This design was run with a modified .lib file in place of the original IHP SG13G2 PDK's. Gate delays, capacitances and power were changed (see the excerpt below), so these are not the results of the original IHP SG13G2. The PDK's .lef, .gds and wire RC files are unchanged.

**src/rtl/fetch_ctrl_pkg.sv**
```systemverilog
// Shared definitions for the instruction fetch controller: FSM state encoding,
// opcode values and the opcode field extractor.
package fetch_ctrl_pkg;

    typedef enum logic [2:0] {
        ST_IDLE   = 3'd0,
        ST_FETCH  = 3'd1,
        ST_DECODE = 3'd2,
        ST_UPDATE = 3'd3,
        ST_HALT   = 3'd4
    } fetch_state_e;

    localparam logic [3:0] OP_JMP  = 4'hA;
    localparam logic [3:0] OP_BEQZ = 4'hB;
    localparam logic [3:0] OP_RET  = 4'hC;
    localparam logic [3:0] OP_HLT  = 4'hF;

    function automatic logic [3:0] opcode_of(input logic [31:0] instr);
        return instr[31:28];
    endfunction

endpackage

```
**src/rtl/fetch_timer.sv**
```systemverilog
// Saturating 8-bit wait counter for the instruction-memory handshake.
// hit flags the increment that brings the count up to TIMEOUT.
module fetch_timer #(
    parameter int unsigned TIMEOUT = 16
) (
    input  logic clk,
    input  logic rst,
    input  logic clr,
    input  logic inc,
    output logic hit
);

    localparam logic [7:0] LAST = 8'(TIMEOUT - 1);

    logic [7:0] count_r;

    // wait-cycle counter, cleared on fetch entry, saturates at all-ones
    always_ff @(posedge clk) begin
        if (!rst) begin
            count_r <= 8'd0;
        end else if (clr) begin
            count_r <= 8'd0;
        end else if (inc && (count_r != 8'hFF)) begin
            count_r <= count_r + 8'd1;
        end else begin
            count_r <= count_r;
        end
    end

    assign hit = inc && (count_r == LAST);

endmodule

```
**src/rtl/fetch_ctrl.sv**
```systemverilog
// Fetch controller: fetches the word at the PC, classifies its opcode and
// commands the program counter update for the next instruction.
module fetch_ctrl
    import fetch_ctrl_pkg::*;
#(
    parameter int unsigned AW      = 32,
    parameter int unsigned DW      = 32,
    parameter int unsigned TIMEOUT = 16
) (
    input  logic          cstate,
    input  logic          rst,
    input  logic [AW-1:0] pc_q,
    input  logic          imem_ack,
    input  logic [DW-1:0] imem_data,
    input  logic          zero_flag,
    output logic          imem_req,
    output logic [AW-1:0] imem_addr,
    output logic          pc_en,
    output logic          pc_jumping,
    output logic          pc_gotoprev,
    output logic [AW-1:0] pc_d,
    output logic [DW-1:0] instr_out,
    output logic          instr_valid,
    output logic          halted,
    output logic          fetch_err
);

    localparam logic [AW-1:0] PC_ONE = AW'(1);

    fetch_state_e  state_r, state_s;
    logic [DW-1:0] ir_r, ir_s;
    logic [3:0]    opcode_s;
    logic          timer_clr_s, timer_inc_s, timer_hit_s;
    logic          dec_jump_s, dec_prev_s;
    logic [AW-1:0] dec_pcd_s, sext_s;
    logic          req_r, req_s, en_r, en_s, jump_r, jump_s, prev_r, prev_s;
    logic          valid_r, valid_s, halted_r, halted_s, err_r, err_s;
    logic [AW-1:0] addr_r, addr_s, pcd_r, pcd_s;

    assign opcode_s    = opcode_of(ir_r[31:0]);
    assign sext_s      = {{(AW-16){ir_r[15]}}, ir_r[15:0]};
    assign timer_inc_s = (state_r == ST_FETCH) && !imem_ack;
    assign timer_clr_s = (state_r != ST_FETCH) && (state_s == ST_FETCH);

    fetch_timer #(.TIMEOUT(TIMEOUT)) u_timer (
        .clk (cstate),
        .rst (rst),
        .clr (timer_clr_s),
        .inc (timer_inc_s),
        .hit (timer_hit_s)
    );

    // FSM state register
    always_ff @(posedge cstate) begin
        if (!rst) begin
            state_r <= ST_IDLE;
        end else begin
            state_r <= state_s;
        end
    end

    // next-state logic; an ack on the timeout edge still completes the fetch
    always_comb begin
        state_s = state_r;
        case (state_r)
            ST_IDLE:   state_s = ST_FETCH;
            ST_FETCH: begin
                if (imem_ack) begin
                    state_s = ST_DECODE;
                end else if (timer_hit_s) begin
                    state_s = ST_HALT;
                end else begin
                    state_s = ST_FETCH;
                end
            end
            ST_DECODE: state_s = ST_UPDATE;
            ST_UPDATE: state_s = (opcode_s == OP_HLT) ? ST_HALT : ST_FETCH;
            ST_HALT:   state_s = ST_HALT;
            default:   state_s = ST_IDLE;
        endcase
    end

    // opcode classification and jump target, consumed on the DECODE->UPDATE edge
    always_comb begin
        dec_jump_s = 1'b0;
        dec_prev_s = 1'b0;
        dec_pcd_s  = {AW{1'b0}};
        case (opcode_s)
            OP_JMP: begin
                dec_jump_s = 1'b1;
                dec_pcd_s  = {{(AW-28){1'b0}}, ir_r[27:0]};
            end
            OP_BEQZ: begin
                if (zero_flag) begin
                    dec_jump_s = 1'b1;
                    dec_pcd_s  = pc_q + PC_ONE + sext_s;
                end else begin
                    dec_jump_s = 1'b0;
                end
            end
            OP_RET:  dec_prev_s = 1'b1;
            default: dec_jump_s = 1'b0;
        endcase
    end

    // next values for the registered outputs, derived from the upcoming state
    always_comb begin
        req_s    = (state_s == ST_FETCH);
        halted_s = (state_s == ST_HALT);
        err_s    = err_r | ((state_r == ST_FETCH) && timer_hit_s);
        if (timer_clr_s) begin
            addr_s = pc_q;
        end else begin
            addr_s = addr_r;
        end
        if ((state_r == ST_FETCH) && imem_ack) begin
            ir_s = imem_data;
        end else begin
            ir_s = ir_r;
        end
        if (state_s == ST_UPDATE) begin
            en_s    = 1'b1;
            valid_s = 1'b1;
            jump_s  = dec_jump_s;
            prev_s  = dec_prev_s;
            pcd_s   = dec_pcd_s;
        end else begin
            en_s    = 1'b0;
            valid_s = 1'b0;
            jump_s  = 1'b0;
            prev_s  = 1'b0;
            pcd_s   = {AW{1'b0}};
        end
    end

    // output and instruction registers
    always_ff @(posedge cstate) begin
        if (!rst) begin
            req_r    <= 1'b0;
            addr_r   <= {AW{1'b0}};
            en_r     <= 1'b0;
            jump_r   <= 1'b0;
            prev_r   <= 1'b0;
            pcd_r    <= {AW{1'b0}};
            valid_r  <= 1'b0;
            halted_r <= 1'b0;
            err_r    <= 1'b0;
            ir_r     <= {DW{1'b0}};
        end else begin
            req_r    <= req_s;
            addr_r   <= addr_s;
            en_r     <= en_s;
            jump_r   <= jump_s;
            prev_r   <= prev_s;
            pcd_r    <= pcd_s;
            valid_r  <= valid_s;
            halted_r <= halted_s;
            err_r    <= err_s;
            ir_r     <= ir_s;
        end
    end

    assign imem_req    = req_r;
    assign imem_addr   = addr_r;
    assign pc_en       = en_r;
    assign pc_jumping  = jump_r;
    assign pc_gotoprev = prev_r;
    assign pc_d        = pcd_r;
    assign instr_out   = ir_r;
    assign instr_valid = valid_r;
    assign halted      = halted_r;
    assign fetch_err   = err_r;

endmodule

```
**config.mk**
```make
export PLATFORM = ihp-sg13g2
export DESIGN_NAME = fetch_ctrl
export DESIGN_NICKNAME = d
export VERILOG_FILES = /design/src/rtl/fetch_ctrl_pkg.sv /design/src/rtl/fetch_timer.sv /design/src/rtl/fetch_ctrl.sv
export SDC_FILE = /design/constraint.sdc
export NUM_CORES = 1
export LEC_CHECK = 0
export ABC_AREA = 1
export BUFFER_PORTS_ARGS = -buffer_cell sg13g2_buf_2
export CORE_ASPECT_RATIO = 0.7
export CORE_UTILIZATION = 55
export CTS_BUF_LIST = sg13g2_buf_4 sg13g2_buf_8
export CTS_CLUSTER_SIZE = 6
export DETAILED_ROUTE_END_ITERATION = 10
export LIB_FILES = /design/modified/sg13g2_stdcell_typ_1p20V_25C.lib
export PLACE_DENSITY = 0.84
export SLEW_MARGIN = 20
export SYNTH_ARGS = -nofsm -noshare
export SYNTH_HDL_FRONTEND = slang
export SYNTH_SLANG_ARGS = --single-unit
```
**constraint.sdc**
```tcl
create_clock -name cstate -period 3.9 [get_ports cstate]
set_input_delay 0.195 -clock cstate [delete_from_list [all_inputs] [get_ports cstate]]
set_output_delay 0.195 -clock cstate [all_outputs]
set_load 0.02 [all_outputs]
```
**ihp-sg13g2_excerpts/config.mk**
```make
# From ihp-sg13g2/config.mk (excerpt)
# A value set with ?= is a default, which the design's own settings replace.
export DONT_USE_CELLS += \
sg13g2_lgcp_1 \
sg13g2_sighold \
sg13g2_slgcp_1 \
sg13g2_dfrbp_2
export IO_PLACER_V ?= Metal2
export IO_PLACER_H ?= Metal3
export CORE_MARGIN ?= 17.5
export PLACE_DENSITY ?= 0.65
export MIN_ROUTING_LAYER    ?= Metal2
export MAX_ROUTING_LAYER    ?= Metal5
```
**ihp-sg13g2_excerpts/tech.lef**
```lef
# From ihp-sg13g2/lef/sg13g2_tech.lef (excerpt)
LAYER Metal2
  TYPE ROUTING ;
  DIRECTION VERTICAL ;
  PITCH 0.48 ;
  WIDTH 0.20 ;
END Metal2
LAYER Metal3
  TYPE ROUTING ;
  DIRECTION HORIZONTAL ;
  PITCH 0.42 ;
  WIDTH 0.20 ;
END Metal3
LAYER Metal4
  TYPE ROUTING ;
  DIRECTION VERTICAL ;
  PITCH 0.48 ;
  WIDTH 0.20 ;
END Metal4
LAYER Metal5
  TYPE ROUTING ;
  DIRECTION HORIZONTAL ;
  PITCH 0.42 ;
  WIDTH 0.20 ;
END Metal5
# From ihp-sg13g2/lef/sg13g2_stdcell.lef (excerpt)
SITE CoreSite
  CLASS CORE ;
  SIZE 0.48 BY 3.78 ;
END CoreSite
```
**ihp-sg13g2_excerpts/setRC.tcl**
```tcl
# From ihp-sg13g2/setRC.tcl (excerpt)
# Resistance in kohm and capacitance in pF, per um of wire. Final timing uses extracted values instead.
set_layer_rc -layer Metal2 -resistance 2.53519E-03 -capacitance 1.69121E-04
set_layer_rc -layer Metal3 -resistance 1.54329E-03 -capacitance 1.82832E-04
set_layer_rc -layer Metal4 -resistance 6.31424E-04 -capacitance 1.66454E-04
set_layer_rc -layer Metal5 -resistance 6.84051E-04 -capacitance 8.57431E-05
set_wire_rc -signal -resistance 2.07259E-03 -capacitance 1.73072E-04
set_wire_rc -clock -resistance 2.48603E-03 -capacitance 1.44812E-04
```
**ihp-sg13g2_excerpts/modified/cells.lib**
```liberty
/* Modified .lib (not the original IHP SG13G2 values) */
/* Excerpt of the modified library that the flow read. It holds, for a selection of cell families,
   the type with the most instances after synthesis (run 1). It also covers part of the worst setup
   path after layout (run 1). Some of that path's arcs have their delay table, with only the index
   points near the path's slews and loads. The other tables are samples, cut to their first index
   points. Everything else is left out. */
/* /design/modified/sg13g2_stdcell_typ_1p20V_25C.lib (modified) */
library (sg13g2_stdcell_typ_1p20V_25C) {
  delay_model : table_lookup;
  capacitive_load_unit (1,pf);
  leakage_power_unit : "1pW";
  time_unit : "1ns";
  voltage_unit : "1V";
  nom_voltage : 1.2;
  power_lut_template (POWER_7x7ds1) {
    variable_1 : input_transition_time;
    variable_2 : total_output_net_capacitance;
  }
  lu_table_template (TIMING_DELAY_7x7ds1) {
    variable_1 : input_net_transition;
    variable_2 : total_output_net_capacitance;
  }
  power_lut_template (passive_POWER_7x1ds1) {
    variable_1 : input_transition_time;
  }
  cell (sg13g2_a21oi_1) {
    area : 9.072;
    cell_leakage_power : 68.6862;
    pin (Y) {
      direction : "output";
      function : "!((A1*A2)+B1)";
      max_capacitance : 0.3;
      timing () {
        related_pin : "A1";
        timing_sense : negative_unate;
        timing_type : combinational;
        cell_rise (TIMING_DELAY_7x7ds1) {
          index_1 ("0.0966, 0.174");
          index_2 ("0.001, 0.0234, 0.039");
          values ( \
            "0.0762802, 0.22172, 0.3167", \
            "0.0910734, 0.250375, 0.346563" \
          );
        }
      }
      internal_power () {
        related_pin : "B1";
        rise_power (POWER_7x7ds1) {
          index_1 ("0.0186, 0.0966");
          index_2 ("0.001, 0.0234");
          values ( \
            "0.00207249, 0.002486", \
            "0.00201756, 0.00225601" \
          );
        }
      }
    }
    pin (A1) {
      direction : "input";
      capacitance : 0.00352629;
    }
    pin (A2) {
      direction : "input";
      capacitance : 0.0035679;
    }
    pin (B1) {
      direction : "input";
      capacitance : 0.0033676;
    }
  }
  cell (sg13g2_and2_1) {
    area : 9.072;
    cell_leakage_power : 167.884;
    pin (X) {
      direction : "output";
      function : "(A*B)";
      max_capacitance : 0.3;
      timing () {
        related_pin : "A";
        timing_sense : positive_unate;
        timing_type : combinational;
        cell_rise (TIMING_DELAY_7x7ds1) {
          index_1 ("0.0186, 0.0966, 0.174");
          index_2 ("0.001, 0.0234, 0.039");
          values ( \
            "0.0815459, 0.166151, 0.219906", \
            "0.121139, 0.206941, 0.260603", \
            "0.147122, 0.23394, 0.287879" \
          );
        }
      }
    }
    pin (A) {
      direction : "input";
      capacitance : 0.00236458;
    }
    pin (B) {
      direction : "input";
      capacitance : 0.00235859;
    }
  }
  cell (sg13g2_buf_1) {
    area : 7.2576;
    cell_leakage_power : 90.4599;
    pin (X) {
      direction : "output";
      function : "A";
      max_capacitance : 0.3;
      timing () {
        related_pin : "A";
        timing_sense : positive_unate;
        timing_type : combinational;
        cell_rise (TIMING_DELAY_7x7ds1) {
          index_1 ("0.0186, 0.0966, 0.174");
          index_2 ("0.001, 0.0234");
          values ( \
            "0.0601381, 0.139531", \
            "0.100399, 0.180566", \
            "0.125583, 0.206643" \
          );
        }
      }
    }
    pin (A) {
      direction : "input";
      capacitance : 0.00226339;
    }
  }
  cell (sg13g2_dfrbpq_1) {
    area : 48.9888;
    cell_leakage_power : 403.308;
    pin (Q) {
      direction : "output";
      function : "IQ";
      max_capacitance : 0.3;
      timing () {
        related_pin : "CLK";
        timing_sense : non_unate;
        timing_type : rising_edge;
        cell_rise (TIMING_DELAY_7x7ds1) {
          index_1 ("0.0186, 0.0966, 0.174");
          index_2 ("0.0234, 0.039, 0.0648");
          values ( \
            "0.387723, 0.463526, 0.589298", \
            "0.454479, 0.530485, 0.655631", \
            "0.499188, 0.575174, 0.700301" \
          );
        }
      }
    }
    pin (CLK) {
      direction : "input";
      capacitance : 0.00279738;
      internal_power () {
        rise_power (passive_POWER_7x1ds1) {
          index_1 ("0.0186, 0.0966, 0.174");
          values ( \
            "0.00983165, 0.00948784, 0.00951134" \
          );
        }
      }
    }
    pin (D) {
      direction : "input";
      capacitance : 0.00143382;
    }
    pin (RESET_B) {
      direction : "input";
      capacitance : 0.00513753;
    }
    ff (IQ,IQN) {
      clear : "RESET_B'";
      clocked_on : "CLK";
      next_state : "D";
    }
  }
  cell (sg13g2_inv_1) {
    area : 5.4432;
    cell_leakage_power : 68.0435;
    pin (Y) {
      direction : "output";
      function : "!(A)";
      max_capacitance : 0.3;
      timing () {
        related_pin : "A";
        timing_sense : negative_unate;
        timing_type : combinational;
        cell_rise (TIMING_DELAY_7x7ds1) {
          index_1 ("0.0186, 0.0966, 0.174");
          index_2 ("0.001, 0.0234, 0.039");
          values ( \
            "0.0257059, 0.106121, 0.160171", \
            "0.0497917, 0.159224, 0.215427", \
            "0.0618241, 0.201288, 0.264046" \
          );
        }
      }
    }
    pin (A) {
      direction : "input";
      capacitance : 0.00272408;
    }
  }
  cell (sg13g2_nand2_1) {
    area : 7.2576;
    cell_leakage_power : 47.9349;
    pin (Y) {
      direction : "output";
      function : "!(A*B)";
      max_capacitance : 0.3;
      timing () {
        related_pin : "A";
        timing_sense : negative_unate;
        timing_type : combinational;
        cell_rise (TIMING_DELAY_7x7ds1) {
          index_1 ("0.0186, 0.0966, 0.174");
          index_2 ("0.001, 0.0234");
          values ( \
            "0.0383934, 0.146794", \
            "0.0738625, 0.218877", \
            "0.091563, 0.275991" \
          );
        }
      }
    }
    pin (A) {
      direction : "input";
      capacitance : 0.00343426;
    }
    pin (B) {
      direction : "input";
      capacitance : 0.00354396;
    }
  }
  cell (sg13g2_nor2_1) {
    area : 7.2576;
    cell_leakage_power : 82.9235;
    pin (Y) {
      direction : "output";
      function : "!(A+B)";
      max_capacitance : 0.3;
      timing () {
        related_pin : "A";
        timing_sense : negative_unate;
        timing_type : combinational;
        cell_fall (TIMING_DELAY_7x7ds1) {
          index_1 ("0.0966, 0.174, 0.3294");
          index_2 ("0.001, 0.0234");
          values ( \
            "0.102359, 0.245262", \
            "0.132361, 0.315704", \
            "0.172515, 0.421979" \
          );
        }
      }
    }
    pin (A) {
      direction : "input";
      capacitance : 0.00304068;
    }
    pin (B) {
      direction : "input";
      capacitance : 0.00291906;
    }
  }
  cell (sg13g2_o21ai_1) {
    area : 9.072;
    cell_leakage_power : 160.833;
    pin (Y) {
      direction : "output";
      function : "!((A1+A2)*B1)";
      max_capacitance : 0.3;
      timing () {
        related_pin : "A2";
        timing_sense : negative_unate;
        timing_type : combinational;
        cell_rise (TIMING_DELAY_7x7ds1) {
          index_1 ("0.0186, 0.0966, 0.174");
          index_2 ("0.001, 0.0234");
          values ( \
            "0.0660867, 0.244491", \
            "0.0993241, 0.284751", \
            "0.122652, 0.324078" \
          );
        }
      }
      internal_power () {
        related_pin : "B1";
        rise_power (POWER_7x7ds1) {
          index_1 ("0.0186, 0.0966, 0.174");
          index_2 ("0.001, 0.0234, 0.039");
          values ( \
            "0.00158805, 0.00206962, 0.00206247", \
            "0.00144423, 0.0018483, 0.00188484", \
            "0.00158327, 0.00171265, 0.00184052" \
          );
        }
      }
    }
    pin (A1) {
      direction : "input";
      capacitance : 0.00333783;
    }
    pin (A2) {
      direction : "input";
      capacitance : 0.00330719;
    }
    pin (B1) {
      direction : "input";
      capacitance : 0.00317753;
    }
  }
  cell (sg13g2_or2_1) {
    area : 9.072;
    cell_leakage_power : 96.5118;
    pin (X) {
      direction : "output";
      function : "(A+B)";
      max_capacitance : 0.3;
    }
    pin (A) {
      direction : "input";
      capacitance : 0.00249344;
    }
    pin (B) {
      direction : "input";
      capacitance : 0.00232009;
    }
  }
  cell (sg13g2_or3_1) {
    area : 12.7008;
    pin (X) {
      direction : "output";
      function : "(A+B+C)";
      max_capacitance : 0.3;
      timing () {
        related_pin : "C";
        timing_sense : positive_unate;
        timing_type : combinational;
        cell_fall (TIMING_DELAY_7x7ds1) {
          index_1 ("0.0186, 0.0966, 0.174");
          index_2 ("0.001, 0.0234, 0.039");
          values ( \
            "0.118272, 0.196728, 0.237056", \
            "0.14837, 0.22751, 0.26752", \
            "0.172583, 0.253095, 0.293601" \
          );
        }
      }
    }
    pin (A) {
      direction : "input";
      capacitance : 0.00262017;
    }
    pin (B) {
      direction : "input";
      capacitance : 0.00255291;
    }
    pin (C) {
      direction : "input";
      capacitance : 0.00242711;
    }
  }
  cell (sg13g2_tiehi) {
    area : 7.2576;
    cell_leakage_power : 37.743;
    pin (L_HI) {
      direction : "output";
      function : "1";
    }
  }
  cell (sg13g2_xor2_1) {
    area : 14.5152;
    cell_leakage_power : 114.587;
    pin (X) {
      direction : "output";
      function : "(A^B)";
      max_capacitance : 0.3;
      timing () {
        related_pin : "A";
        timing_sense : non_unate;
        timing_type : combinational;
        cell_rise (TIMING_DELAY_7x7ds1) {
          index_1 ("0.0186, 0.0966");
          index_2 ("0.001, 0.0234");
          values ( \
            "0.0939619, 0.305067", \
            "0.139743, 0.358027" \
          );
        }
      }
    }
    pin (A) {
      direction : "input";
      capacitance : 0.00723904;
    }
    pin (B) {
      direction : "input";
      capacitance : 0.00647087;
    }
  }
}
```
Results with the modified .lib:
# --- Word-level counts from Yosys, hierarchy flattened ---
# Index checks and enable logic that the tools add are counted.
word_totals:
  reg_bits: 113
  input_bits: 68
  elab_cells: 50
classes:
  add_sub_neg: 3
  n_eq_ne: 14
  n_mux: 10
  n_bitwise: 2
  n_reduce_logical: 10
op_table:
  columns: ["operator", "count"]
  rows:
  - ["one-hot mux 32 bit (2 select lines)", 1]
  - ["adder 32 x 1 -> 32 bit (second input constant)", 1]
  - ["adder 32 bit", 1]
  - ["two-way mux 32 bit", 1]
  - ["equality test 4 bit (second input constant)", 4]
  - ["one-hot mux 3 bit (5 select lines)", 1]
  - ["equality test 3 x 2 -> 1 bit (second input constant)", 3]
  - ["two-way mux 3 bit", 3]
  - ["adder 8 x 1 -> 8 bit (second input constant)", 1]
  - ["equality test 8 x 4 -> 1 bit (second input constant)", 1]
  - ["inequality test 8 bit (second input constant)", 1]
  - ["equality test 3 x 1 -> 1 bit (second input constant)", 2]
  - ["equality test 3 bit (second input constant)", 2]
  - ["logical AND 1 bit", 6]
  - ["zero test 3 bit", 1]
  - ["two-way mux 1 bit", 3]
  - ["inequality test 3 x 1 -> 1 bit (second input constant)", 1]
  - ["one-hot mux 1 bit (2 select lines)", 1]
  - ["AND reduction 2 bit", 1]
  - ["OR reduction 2 bit", 1]
  - ["zero test 1 bit", 1]
  - ["inverter 1 bit", 1]
  - ["bitwise OR 1 bit", 1]

# --- Depth between registers and ports, before layout ---
# Gate-level depths: netlist (run 1).
depth:
  ltp_word: 9
  mapped_depth: 22
  mapped_depth_nobuf: 22

# --- Modules after synthesis ---
# From an unflattened synthesis (run 1), not the netlist that was laid out.
unflattened:
  hier_cells: 753
  area_unflattened_um2: 11000.6
by_module_without_submodules:
  columns: ["module", "n_inst", "cells_each", "area_per_inst_um2"]
  rows:
  - ["fetch_ctrl", 1, 697, 10156.9]
  - ["fetch_timer", 1, 56, 843.7]

# --- Worst setup path after synthesis (run 1) ---
# OpenSTA, ideal clock, no wires.
synth_timing:
  path_type: "register to register"
  from: "register ir_r[2], in the netlist instr_out[2]"
  to: "register pcd_r[20], in the netlist pc_d[20]"
  setup_time_ps: 212
  arrival_ps: 2813
  required_ps: 3688
  slack_ps: 876
  stages_incl_launch_ff: 22
  n_path_buf: 0
  synth_period_minus_slack_ps: 3024
  cell_sequence: "dfrbpq_1 > nor2_1 > a21oi_2 > o21ai_1 > or2_1 > a21oi_2 > a21oi_2 > or3_1 > a21oi_2 > a21oi_2 > or3_1 > a21oi_2 > a21oi_1 > or3_1 > inv_2 > nand2_2 > o21ai_1 > inv_2 > nor2_1 > nor2_1 > a22oi_1 > inv_1"
synth_between:
  elab_chain_len: 3
synth_rtl:
  columns: ["element", "line", "rtl"]
  rows:
  - ["from (decl)", "fetch_ctrl.sv:31", "logic [DW-1:0] ir_r, ir_s;"]
  - ["from (signal assigned)", "fetch_ctrl.sv:148", "ir_r <= {DW{1'b0}};"]
  - ["from (signal assigned)", "fetch_ctrl.sv:159", "ir_r <= ir_s;"]
  - ["adder 32 bit", "fetch_ctrl.sv:96", "dec_pcd_s = pc_q + PC_ONE + sext_s;"]
  - ["two-way mux 32 bit", "fetch_ctrl.sv:94", "if (zero_flag) begin"]
  - ["one-hot mux 32 bit (2 select lines)", "fetch_ctrl.sv:88", "case (opcode_s)"]
  - ["to (signal assigned)", "fetch_ctrl.sv:144", "pcd_r <= {AW{1'b0}};"]
  - ["to (signal assigned)", "fetch_ctrl.sv:155", "pcd_r <= pcd_s;"]
  - ["to (decl)", "fetch_ctrl.sv:38", "logic [AW-1:0] addr_r, addr_s, pcd_r, pcd_s;"]
# Every way passes these cells.
# A chain may end at the register's enable or synchronous reset.

# --- Worst setup path after layout (run 1) ---
layout_timing:
  from: "register ir_r[2], in the netlist instr_out[2]"
  to: "register pcd_r[30], in the netlist pc_d[30]"
# Same word-level chain as after synthesis.

# --- Cells and area after synthesis (run 1), for the excerpt's cell types ---
synth_cells_by_type:
  columns: ["cell_type", "count", "total_area_um2"]
  rows:
  - ["inv_1", 139, 756.6]
  - ["a21oi_1", 116, 1052.4]
  - ["dfrbpq_1", 112, 5486.7]
  - ["o21ai_1", 97, 880.0]
  - ["nor2_1", 65, 471.7]
  - ["nand2_1", 40, 290.3]
  - ["buf_1", 30, 217.7]
  - ["and2_1", 26, 235.9]
  - ["xor2_1", 14, 203.2]
  - ["or2_1", 13, 117.9]
  - ["or3_1", 4, 50.8]
  - ["tiehi", 1, 7.3]
  - ["other types (16)", 81, 915.5]
  - ["total", 738, 10686.1]

# --- Slew, load and delay along the final worst setup path (run 1) ---
# Extracted parasitics: loads include the wires, and delays are computed at the effective capacitance, not at the whole load.
layout_path_start:
  path_type: "register to register"
  launch_clk_at_ns: 0.2863
layout_path_arcs:
  columns: ["cell_type", "pins", "edges", "wire_delay_in_ns", "in_slew_ns", "fanout", "load_cap_pF", "arc_delay_ns", "t_out_ns"]
  rows:
  - ["dfrbpq_1", "CLK -> Q", "rise -> rise", 0.0000, 0.0417, 5, 0.0274, 0.4266, 0.7129]
  - ["nor2_1", "A -> Y", "rise -> fall", 0.0002, 0.2042, 2, 0.0126, 0.2414, 0.9546]
  - ["a21oi_2", "B1 -> Y", "fall -> rise", 0.0001, 0.1652, 3, 0.0148, 0.1348, 1.0895]
  - ["o21ai_1", "A2 -> Y", "rise -> fall", 0.0001, 0.1086, 3, 0.0112, 0.1290, 1.2186]
  - ["or2_1", "B -> X", "fall -> fall", 0.0001, 0.0965, 2, 0.0103, 0.1524, 1.3711]
  - ["a21oi_2", "A1 -> Y", "fall -> rise", 0.0000, 0.0512, 3, 0.0171, 0.1068, 1.4779]
  - ["a21oi_2", "A1 -> Y", "rise -> fall", 0.0002, 0.1138, 2, 0.0076, 0.0884, 1.5665]
  - ["or3_1", "C -> X", "fall -> fall", 0.0001, 0.0788, 2, 0.0121, 0.1807, 1.7472]
  - ["a21oi_2", "A1 -> Y", "fall -> rise", 0.0001, 0.0648, 3, 0.0162, 0.1088, 1.8562]
  - ["a21oi_2", "A1 -> Y", "rise -> fall", 0.0002, 0.1090, 2, 0.0068, 0.0851, 1.9414]
  - ["or3_1", "C -> X", "fall -> fall", 0.0000, 0.0830, 2, 0.0102, 0.1757, 2.1172]
  - ["a21oi_2", "A1 -> Y", "fall -> rise", 0.0000, 0.0597, 3, 0.0119, 0.0935, 2.2107]
  - ["a21oi_1", "A1 -> Y", "rise -> fall", 0.0001, 0.0976, 2, 0.0077, 0.1062, 2.3170]
  - ["or3_1", "C -> X", "fall -> fall", 0.0000, 0.0979, 2, 0.0108, 0.1835, 2.5005]
  - ["o21ai_1", "A2 -> Y", "fall -> rise", 0.0001, 0.0601, 2, 0.0135, 0.1856, 2.6862]
  - ["a21oi_2", "A1 -> Y", "rise -> fall", 0.0002, 0.1866, 3, 0.0151, 0.1300, 2.8164]
  - ["o21ai_1", "A2 -> Y", "fall -> rise", 0.0002, 0.0904, 3, 0.0174, 0.2319, 3.0486]
  - ["a21oi_1", "A1 -> Y", "rise -> fall", 0.0003, 0.2301, 2, 0.0081, 0.1467, 3.1956]
  - ["a21oi_1", "A1 -> Y", "fall -> rise", 0.0001, 0.1025, 1, 0.0037, 0.0950, 3.2906]
  - ["and2_1", "A -> X", "rise -> rise", 0.0000, 0.0858, 1, 0.0019, 0.1192, 3.4099]
layout_capture:
  arrival_ns: 3.4099
  required_ns: 3.9904
  slack_ns: 0.5805

Results with the modified .lib:
==> results.py, run 1 <==
metrics = {
    "clock_network": {
        "cts.sinks": 112,
        "cts.clk_slew.worst_paths_ps": 50,
        "root_buffer": "buf_8",
        "cts_tree": "built",
        "numCtsBuffers": 17,
        "holdBufCountCts": 0,
        "htreeDepth": 4,
        "post_cts_resized": 0,
        "cts_setup_buffers": 0,
        "clk_latency_ps": 290,
        "cts_buffer_depth": 2,
    },
    "worst_setup_path": {
        "cp-start-kind": "register",
        "regToRegStartpoint": "instr_out[2]",
        "critPathCaptureType": "register",
        "path_class": "register to register",
        "cp.arrival_ps": 3410,
        "r2r_end": "pc_d[30]",
        "required_ps": 3990,
        "reg2reg_depth": 19,
        "crit_fanout": 5,
        "reg2reg_slack_ps": 580,
    },
    "die": {
        "ios": 171,
        "start_util_pct": 56.7,
        "fp.coreArea_um2": 18800,
        "dieHeight_um": 152,
        "dieWidth_um": 202,
        "num_rows": 30,
        "die-area_um2": 30600,
        "n_tap_cell": 0,
    },
    "outcome": {
        "status": "finished, violations left",
        "violations": "max-fanout violations",
    },
    "power": {
        "ir_worst_vdd_mv": 2.69,
        "power_mw": 2.59,
        "p_leak_nw": 285,
        "powerDensity_nw_per_um2": 191,
    },
    "logic_synthesis": {
        "synth_largest_area_cell": "dfrbpq_1",
        "ys_top_cells_by_area": "dfrbpq_1 (51%), a21oi_1 (9.8%), o21ai_1 (8.2%)",
        "yosysTopAreaCellShare_pct": 51.3,
        "yosys_most_used_dff": "dfrbpq_1",
        "ys_warn_count": 1,
        "syn_area_per_cell_um2": 14.5,
        "synth-seq-cells": 112,
        "postSynthCellCount": 738,
        "ys_types": 28,
        "syn-cell-area_um2": 10700,
        "yosysSeqAreaShare_pct": 51.3,
    },
    "finish": {
        "final_util_pct": 71.9,
        "nets": 1121,
        "fin_cells": 1051,
        "antenna_cells": 0,
        "drive_above_1_share_pct": 20.0,
        "area_growth_pct": 26.7,
    },
    "timing": {
        "drv_fanout": 1,
        "setup_tns_ps": 0,
        "finalHoldViolCount": 0,
        "slew_viol_final": 0,
        "finalSetupViolCount": 0,
        "fin_crit_sh_pct": 85.1,
        "finalClockSkew_ps": 8.02,
        "tightest_slew_ps": 394,
        "slew_headroom_pct": 84.3,
        "fin_crit_ps": 3320,
        "fmax_ghz": 0.301,
        "rsz0062_at_grt": "no",
    },
    "job": {
        "max_cap_viol_count": 0,
    },
    "detailed_routing": {
        "wl_metal2_um": 11400,
        "via_count": 5517,
        "drt_iter0_markers": 279,
        "top_layer": "Metal4",
        "ant_nets": 0,
        "metal3_length_um": 11900,
        "wl_um": 23800,
        "wire_per_inst_um": 22.6,
        "drt-vias-per-instance": 5.25,
        "drc_errors": 0,
        "route.metal4.wl_um": 473,
        "drt-pass1-iter-count": 4,
    },
    "global_route": {
        "grt_pass1_wl_um": 37400,
        "grt_pass1_vias": 5827,
        "grt_usage_pct": 10.5,
        "grt_max_degree": 17,
        "grt.overflow.total": 0,
        "antenna_found_initial": 0,
    },
    "place": {
        "dp_hpwl_um": 19500,
        "dp.cells": 1034,
        "portBuffers": 170,
        "gp_routability_congestion": 0.558,
    },
    "worst_hold_path": {
        "hold_path_depth": 3,
        "min_path_type": "input pin to register",
        "min_to": "instr_out[17]",
        "hold_start": "imem_data[17]",
    },
}
==> synthesized netlist by cell type (all sizes together), types with 4 or more instances <==
| cell type | count |
|---|---|
| a21oi | 132 |
| a22oi | 20 |
| and2 | 26 |
| buf | 30 |
| dfrbpq | 112 |
| inv | 142 |
| nand2 | 43 |
| nand2b | 7 |
| nand3 | 6 |
| nor2 | 65 |
| nor2b | 5 |
| nor3 | 7 |
| o21ai | 97 |
| or2 | 14 |
| or3 | 4 |
| xor2 | 14 |
==> cell families after synthesis <==
| kind of cell | share of synthesized area [%] |
|---|---|
| other cells | 0.0679 |
| buf+inv | 9.32 |
| flops | 51.3 |
| xor+xnor | 2.31 |
| simple gates | 14.0 |
| compound gates | 22.9 |
==> per-stage QoR <==
stage          hold slack, ps  area [um2]  worst slack (ps)
3_3_place_gp              416       13100               774
5_1_grt                  90.6       13500               297
2_1_floorplan             336       11500               876
3_5_place_dp              418       13100               643
6_report                  112       13500               580
4_1_cts                   100       13500               630
==> cells in the final DEF (no fill, tap or decap), types with 7 or more instances in the layout <==
cell / count
nand2_1: 40
o21ai_1: 97
inv_1: 139
nor2_1: 65
buf_8: 17
tiehi: 112
nand2b_1: 7
and2_1: 26
nor3_1: 7
buf_2: 170
or2_1: 13
xor2_1: 14
a21oi_2: 16
a21oi_1: 116
buf_1: 45
a22oi_1: 20
dfrbpq_1: 112
==> metal layers <==
layer | vias up | global-route usage [%]
Metal3 | 101 | 18.8
Metal1 | 2988 | -
Metal5 | - | 0
Metal2 | 2428 | 23.8
Metal4 | 0 | 0.0582
==> how the worst max path moves through the flow <==
| stage | start | end | slack [ps] | cells past startpoint |
|---|---|---|---|---|
| finish | instr_out[2] | pc_d[30] | 580 | 19 |
| global route | instr_out[2] | pc_d[20] | 300 | 21 |
| CTS | instr_out[2] | pc_d[20] | 630 | 21 |
| detailed placement | instr_out[2] | pc_d[20] | 640 | 21 |
| global placement | instr_out[0] | pc_d[30] | 770 | 20 |
| floorplan | instr_out[2] | pc_d[20] | 880 | 21 |
==> cell type report <==
cell class	instances	area [um2]
inverter	142	778
clock buffer	17	401
multi-input combinational	453	4200
sequential	112	5490
timing repair buffer	215	1870
fill	976	5290
tie	112	813
==> critical path, stage by stage, from the launching register on <==
cell	delay, ps
dfrbpq_1	430
nor2_1	240
a21oi_2	130
o21ai_1	130
or2_1	150
a21oi_2	110
a21oi_2	90
or3_1	180
a21oi_2	110
a21oi_2	90
or3_1	180
a21oi_2	90
a21oi_1	110
or3_1	180
o21ai_1	190
a21oi_2	130
o21ai_1	230
a21oi_1	150
a21oi_1	100
and2_1	120
==> sequential cells by signal, summed over array words and instances (netlist names), 3 cells and up <==
| register | cells |
|---|---|
| instr_out | 32 |
| pc_d | 32 |
| state_r | 3 |
| imem_addr | 32 |
| u_timer.count_r | 8 |
==> report_power, final <==
group / switching, mW / total, mW / internal, mW
clock: 0.275 / 0.505 / 0.229
combinational: 0.353 / 0.500 / 0.147
sequential: 0.0578 / 1.58 / 1.52
total: 0.686 / 2.59 / 1.90
(Power assumes the default switching activity.)
==> run 2: changes to the inputs <==
--- a/config.mk
+++ b/config.mk
@@ -8,13 +8,15 @@
 export ABC_AREA = 1
 export BUFFER_PORTS_ARGS = -buffer_cell sg13g2_buf_2
 export CORE_ASPECT_RATIO = 0.7
+export CORE_MARGIN = 22
 export CORE_UTILIZATION = 55
 export CTS_BUF_LIST = sg13g2_buf_4 sg13g2_buf_8
 export CTS_CLUSTER_SIZE = 6
 export DETAILED_ROUTE_END_ITERATION = 10
 export LIB_FILES = /design/modified/sg13g2_stdcell_typ_1p20V_25C.lib
-export PLACE_DENSITY = 0.84
+export PLACE_DENSITY = 0.83
 export SLEW_MARGIN = 20
 export SYNTH_ARGS = -nofsm -noshare
 export SYNTH_HDL_FRONTEND = slang
+export SYNTH_HIERARCHICAL = 1
 export SYNTH_SLANG_ARGS = --single-unit
Results with the modified .lib:
==> run 2 against run 1 <==
The run still ends with max-fanout violations unresolved. Global-route usage is 0.71 points lower. Worst setup slack worse by 270 ps. Sequential power shrank 5%. First-iteration DRC count increased by 19%. Via count grew 3.7%. Critical endpoint is now imem_addr[14].
==> results.py, run 2 <==
metrics = {
    "outcome": {
        "status": "finished, violations left",
        "violations": "max-fanout violations",
    },
    "worst_setup_path": {
        "path_class": "register to register",
        "critical-path-max-stage-delay_ps": 380,
        "cp_num_buf_inv": 6,
        "r2r_end": "imem_addr[14]",
        "reg2reg_slack_ps": 310,
        "critPathCaptureType": "register",
        "cp_top_family": "simple AND/OR/NAND/NOR gates",
        "regToRegStartpoint": "state_r[2]",
        "reg2reg_depth": 16,
        "crit_chain": "nor3_2 > inv_1 > nor2_2 > inv_2 > nor2_2 > nand4_1 > nor2_2 > inv_1 > a22oi_1 > nor2b_1 > nand2_1 > inv_1 > buf_1 > buf_1 > o21ai_1 > a21oi_1",
        "crit_path_top_delay_cell": "dfrbpq_1",
        "crit_fanout": 8,
        "path_depth": 16,
        "cp.arrival_ps": 3670,
        "cp-start-kind": "register",
        "required_ps": 3980,
    },
    "logic_synthesis": {
        "yosysSeqAreaShare_pct": 49.9,
        "syn-cell-area_um2": 11000,
        "synth-seq-cells": 112,
        "yosys_most_used_dff": "dfrbpq_1",
        "synth_top_cells_by_count": "a21oi_1 (151), inv_1 (116), dfrbpq_1 (112), o21ai_1 (105), nand2_1 (52)",
        "postSynthCellCount": 753,
        "yosysTopAreaCellShare_pct": 49.9,
        "synth_largest_area_cell": "dfrbpq_1",
        "syn_area_per_cell_um2": 14.6,
        "ys_warn_count": 4,
        "ys_top_cells_by_area": "dfrbpq_1 (50%), a21oi_1 (12%), o21ai_1 (8.7%)",
        "ys_types": 34,
        "yosys.cell_count.top_type": "a21oi_1",
    },
    "worst_hold_path": {
        "min_path_type": "input pin to register",
        "hold_path_depth": 3,
        "hold_start": "imem_data[15]",
        "min_to": "instr_out[15]",
    },
    "finish": {
        "fin_cells": 1060,
        "nets": 1130,
        "drive_above_1_share_pct": 21.6,
        "fillCellCount": 1001,
        "mostFrequentLayoutCells": "buf_2 (170), a21oi_1 (151), inv_1 (116), dfrbpq_1 (112), tiehi (112)",
        "regArea_um2": 5490,
        "multi_input_area_um2": 4580,
        "antenna_cells": 0,
        "final_common_cell": "buf_2",
        "area_growth_pct": 25.5,
    },
    "global_route": {
        "grt_max_degree": 17,
        "grt_pass1_wl_um": 39000,
        "grt_usage_pct": 9.83,
        "grt_pass1_vias": 5933,
        "antenna_found_initial": 0,
        "grt.overflow.total": 0,
    },
    "timing": {
        "rsz0062_at_grt": "no",
        "finalHoldViolCount": 0,
        "fin_crit_ps": 3590,
        "tightest_slew_ps": 621,
        "finalClockSkew_ps": 4.85,
        "slew_viol_final": 0,
        "fmax_ghz": 0.279,
        "finalSetupViolCount": 0,
        "fin_crit_sh_pct": 92.0,
        "drv_fanout": 1,
        "slew_headroom_pct": 75.2,
        "setup_tns_ps": 0,
    },
    "power": {
        "ir_worst_vdd_mv": 3.02,
        "p_leak_nw": 311,
        "powerDensity_nw_per_um2": 170,
    },
    "place": {
        "gp_routability_congestion": 0.561,
        "dp.cells": 1043,
        "dp_hpwl_um": 20900,
        "portBuffers": 170,
    },
    "clock_network": {
        "cts_buffer_depth": 2,
        "root_buffer": "buf_8",
        "cts_tree": "built",
        "cts.sinks": 112,
        "clk_latency_ps": 290,
        "holdBufCountCts": 0,
        "cts.clk_slew.worst_paths_ps": 40,
        "htreeDepth": 4,
        "numCtsBuffers": 17,
    },
    "job": {
        "max_cap_viol_count": 0,
    },
    "die": {
        "dieWidth_um": 213,
        "ios": 171,
        "die-area_um2": 34600,
        "fp.coreArea_um2": 19700,
        "n_tap_cell": 0,
        "start_util_pct": 55.7,
        "num_rows": 31,
        "dieHeight_um": 162,
    },
    "detailed_routing": {
        "ant_nets": 0,
        "wire_per_inst_um": 23.7,
        "via_count": 5719,
        "drc_errors": 0,
        "drt_iter0_markers": 333,
        "drt-pass1-iter-count": 4,
        "wl_um": 25200,
        "drt-vias-per-instance": 5.40,
    },
}
-- run 2: cell count changes after synthesis, moves of 6 or more --
cell,change
a21oi_1,+35
inv_1,-23
a22oi_1,-18
nor2_1,-14
nand2_1,+12
or2_1,-9
and2_1,-8
o21ai_1,+8
a21oi_2,+6
nand3_1,+6
-- run 2: logic make-up after synthesis --
logic type | count (synthesis) | synth area share (%)
buf+inv | 155 | 8.53
compound gates | 286 | 25.0
flops | 112 | 49.9
xor+xnor | 24 | 3.17
simple gates | 174 | 13.3
other cells | 2 | 0.132
-- run 2: area by class of cell --
type                            instances  area share, %
Timing Repair Buffer                  217           13.6
Sequential cell                       112           39.7
Multi-Input combinational cell        484           33.1
Inverter                              118           4.68
Tie cell                              112           5.89
Clock buffer                           17           2.90
-- run 2: metrics by stage --
stage	instance area (um2)	hold WS, ps	power [mW]	setup WS [ps]	util, %
global route	13800	90.4	2.45	26.4	69.9
finish	13800	116	2.35	314	69.9
floorplan	11800	336	1.73	162	-
global placement	13400	416	1.85	529	67.8
detailed placement	13400	419	1.86	307	67.8
CTS	13800	97.1	2.36	152	69.9
-- run 2: worst max-delay path by stage --
| stage | start | end | slack [ps] |
|---|---|---|---|
| 6_report | state_r[2] | imem_addr[14] | 310 |
| 5_1_grt | state_r[2] | imem_addr[8] | 30 |
| 2_1_floorplan | state_r[2] | u_timer/count_r[7] | 160 |
| 3_3_place_gp | state_r[0] | imem_addr[14] | 530 |
| 3_5_place_dp | state_r[2] | imem_addr[12] | 310 |
| 4_1_cts | state_r[2] | imem_addr[14] | 150 |
-- run 2: power breakdown --
| group | internal [mW] | total [mW] | switching [mW] |
|---|---|---|---|
| logic | 0.101 | 0.350 | 0.249 |
| clock network | 0.229 | 0.499 | 0.270 |
| registers | 1.46 | 1.50 | 0.0375 |
-- run 2: metal layers --
metal	track usage, %	up-vias	routed length (um)
Metal4	0	2	352
Metal1	-	3067	-
Metal5	0	-	32
Metal2	22.7	2564	12500
Metal3	17.2	86	12200
-- run 2: what timing repair did --
action	in CTS	in global routing
setup endpoints to repair	0	35
resized for setup	0	2
setup buffers	0	0
-- run 2: worst register-to-register path: stages, from the launching register on --
cell and delay, ps:
dfrbpq_1 380, nor3_2 320, inv_1 130, nor2_2 330, inv_2 110, nor2_2 150
nand4_1 300, nor2_2 280, inv_1 100, a22oi_1 140, nor2b_1 160, nand2_1 90
inv_1 170, buf_1 250, buf_1 230, o21ai_1 170, a21oi_1 60
==> run 3: changes to the inputs <==
--- a/config.mk
+++ b/config.mk
@@ -5,11 +5,10 @@
 export SDC_FILE = /design/constraint.sdc
 export NUM_CORES = 1
 export LEC_CHECK = 0
-export ABC_AREA = 1
 export BUFFER_PORTS_ARGS = -buffer_cell sg13g2_buf_2
 export CORE_ASPECT_RATIO = 0.7
 export CORE_MARGIN = 22
-export CORE_UTILIZATION = 55
+export CORE_UTILIZATION = 56
 export CTS_BUF_LIST = sg13g2_buf_4 sg13g2_buf_8
 export CTS_CLUSTER_SIZE = 6
 export DETAILED_ROUTE_END_ITERATION = 10
Results with the modified .lib:
==> run 3 against run 2 <==
The run still ends with max-fanout violations unresolved. Critical endpoint is now state_r[2]. Register-to-register slack gained 70 ps. Power shrank 1.8%. Synthesized area grew 12%. Synthesized cell count shrank 1.2%. Combinational power shrank 3%. Clock power is essentially flat.
==> results.py, run 3 <==
metrics = {
    "finish": {
        "area_growth_pct": 19.2,
        "finalInstanceArea_um2": 14700,
        "drive_above_1_share_pct": 19.5,
        "final_util_pct": 68.6,
        "antenna_cells": 0,
        "fin_cells": 1023,
        "mostFrequentLayoutCells": "buf_2 (170), dfrbpq_1 (112), tiehi (112), and2_1 (75), mux2_1 (71)",
        "nets": 1093,
        "final_common_cell": "buf_2",
    },
    "worst_setup_path": {
        "crit_chain": "inv_1 > nor3_1 > nor2b_1 > buf_1 > nand4_1 > nor3_2 > a22oi_1 > nor3_1 > nor2_1 > nor2b_1",
        "setup.worst_path.start": "state_r[0]",
        "cp-start-kind": "register",
        "reg2reg_depth": 10,
        "crit_path_top_delay_cell": "nand4_1",
        "required_ps": 3950,
        "cp_top_family": "simple AND/OR/NAND/NOR gates",
        "crit_fanout": 8,
        "critPathCaptureType": "register",
        "path_class": "register to register",
        "cp.arrival_ps": 3560,
        "critical-path-max-stage-delay_ps": 560,
        "regToRegStartpoint": "state_r[0]",
        "reg2reg_slack_ps": 390,
        "cp_num_buf_inv": 2,
        "r2r_end": "state_r[2]",
    },
    "logic_synthesis": {
        "synth_largest_area_cell": "dfrbpq_1",
        "yosys.cell_count.top_type": "dfrbpq_1",
        "ys_warn_count": 4,
        "synth_top_cells_by_count": "dfrbpq_1 (112), and2_1 (75), mux2_1 (71), buf_1 (55), nor2_1 (53)",
        "synth-seq-cells": 112,
        "postSynthCellCount": 744,
        "syn_area_per_cell_um2": 16.5,
        "ys_top_cells_by_area": "dfrbpq_1 (45%), mux2_1 (10%), and2_1 (5.5%)",
        "yosys_most_used_dff": "dfrbpq_1",
        "yosysTopAreaCellShare_pct": 44.6,
        "syn-cell-area_um2": 12300,
        "ys_types": 37,
        "yosysSeqAreaShare_pct": 44.6,
    },
    "worst_hold_path": {
        "min_to": "state_r[1]",
        "hold_start": "rst",
        "min_path_type": "input pin to register",
        "hold_path_depth": 3,
    },
    "power": {
        "p_leak_nw": 355,
        "ir_worst_vdd_mv": 1.75,
        "powerDensity_nw_per_um2": 157,
        "power_mw": 2.31,
    },
    "detailed_routing": {
        "ant_nets": 0,
        "drt-pass1-iter-count": 4,
        "drc_errors": 0,
        "via_count": 5812,
        "wire_per_inst_um": 27.3,
        "wl_metal2_um": 13200,
        "drt-vias-per-instance": 5.68,
        "wl_um": 27900,
        "route.metal4.wl_um": 705,
        "metal3_length_um": 14000,
        "drt_iter0_markers": 320,
    },
    "timing": {
        "hold-worst-slack_ps": 216,
        "slew_viol_final": 0,
        "tightest_slew_ps": 607,
        "finalSetupViolCount": 0,
        "setup_tns_ps": 0,
        "finalHoldViolCount": 0,
        "worst_slack_ps": 386,
        "finalClockSkew_ps": 5.30,
        "slew_headroom_pct": 75.8,
        "drv_fanout": 1,
        "fmax_ghz": 0.285,
        "fin_crit_sh_pct": 90.1,
        "rsz0062_at_grt": "no",
        "fin_crit_ps": 3510,
    },
    "place": {
        "pre_cts_ws_ps": 407,
        "portBuffers": 170,
        "post_dp_cell_area_um2": 14300,
        "dp_hpwl_um": 23100,
        "gp_routability_congestion": 0.567,
        "dp.cells": 1006,
    },
    "job": {
        "max_cap_viol_count": 0,
    },
    "die": {
        "dieHeight_um": 168,
        "start_util_pct": 57.5,
        "die-area_um2": 37100,
        "fp.coreArea_um2": 21400,
        "ios": 171,
        "num_rows": 32,
        "n_tap_cell": 0,
        "dieWidth_um": 221,
    },
    "global_route": {
        "grt.overflow.total": 0,
        "grt_usage_pct": 9.97,
        "grt_pass1_vias": 6167,
        "grt_pass1_wl_um": 41900,
        "grt_max_degree": 17,
        "antenna_found_initial": 0,
    },
    "clock_network": {
        "cts.clk_slew.worst_paths_ps": 40,
        "clk_latency_ps": 290,
        "numCtsBuffers": 17,
        "cts_buffer_depth": 2,
        "htreeDepth": 4,
        "root_buffer": "buf_8",
        "cts.sinks": 112,
        "holdBufCountCts": 0,
        "post_cts_resized": 0,
        "cts_tree": "built",
        "cts_setup_buffers": 0,
    },
    "outcome": {
        "status": "finished, violations left",
        "violations": "max-fanout violations",
    },
}
## run 3: cell types whose count changed in the layout (fill, tap and decap cells not counted), sizes merged, moves of 15 or more
cell	delta
a21oi	-135
inv	-99
mux2	+72
a22oi	+16
nor3	+20
o21ai	-68
and2	+57
xnor2	+15
## run 3: worst max path at each step
stage,end,cells past startpoint
global route,state_r[2],10
global placement,state_r[2],10
finish,state_r[2],10
floorplan,state_r[2],9
CTS,state_r[2],10
detailed placement,state_r[2],10
## run 3: where the power goes
part	total, mW	switching, mW	internal [mW]
Combinational	0.340	0.202	0.138
Sequential	1.47	0.0285	1.44
Clock	0.498	0.269	0.229
## run 3: cell families after synthesis
group	count (synthesis)	synth area share (%)
simple gates	317	23.8
buf+inv	91	7.16
mux	72	10.6
compound gates	114	9.41
xor+xnor	36	4.25
other cells	2	0.118
flops	112	44.6
## run 3: cell type report
class | count | area (um2)
Clock buffer | 17 | 401
Fill cell | 1088 | 6710
Inverter | 19 | 103
Multi-Input combinational cell | 539 | 5920
Sequential cell | 112 | 5490
Tie cell | 112 | 813
Timing Repair Buffer | 224 | 1930
## run 3: tightest hold or removal path, cell delays in order
cell	delay, ps
buf_2	90
nand2_1	110
a21oi_1	50
## run 3: metal layers
| metal | part of all wire (%) | track usage [%] | up-vias |
|---|---|---|---|
| Metal3 | 50 | 18.1 | 128 |
| Metal1 | - | - | 3067 |
| Metal5 | 0.075 | 0 | - |
| Metal4 | 2.5 | 0.191 | 6 |
| Metal2 | 47 | 22.0 | 2611 |
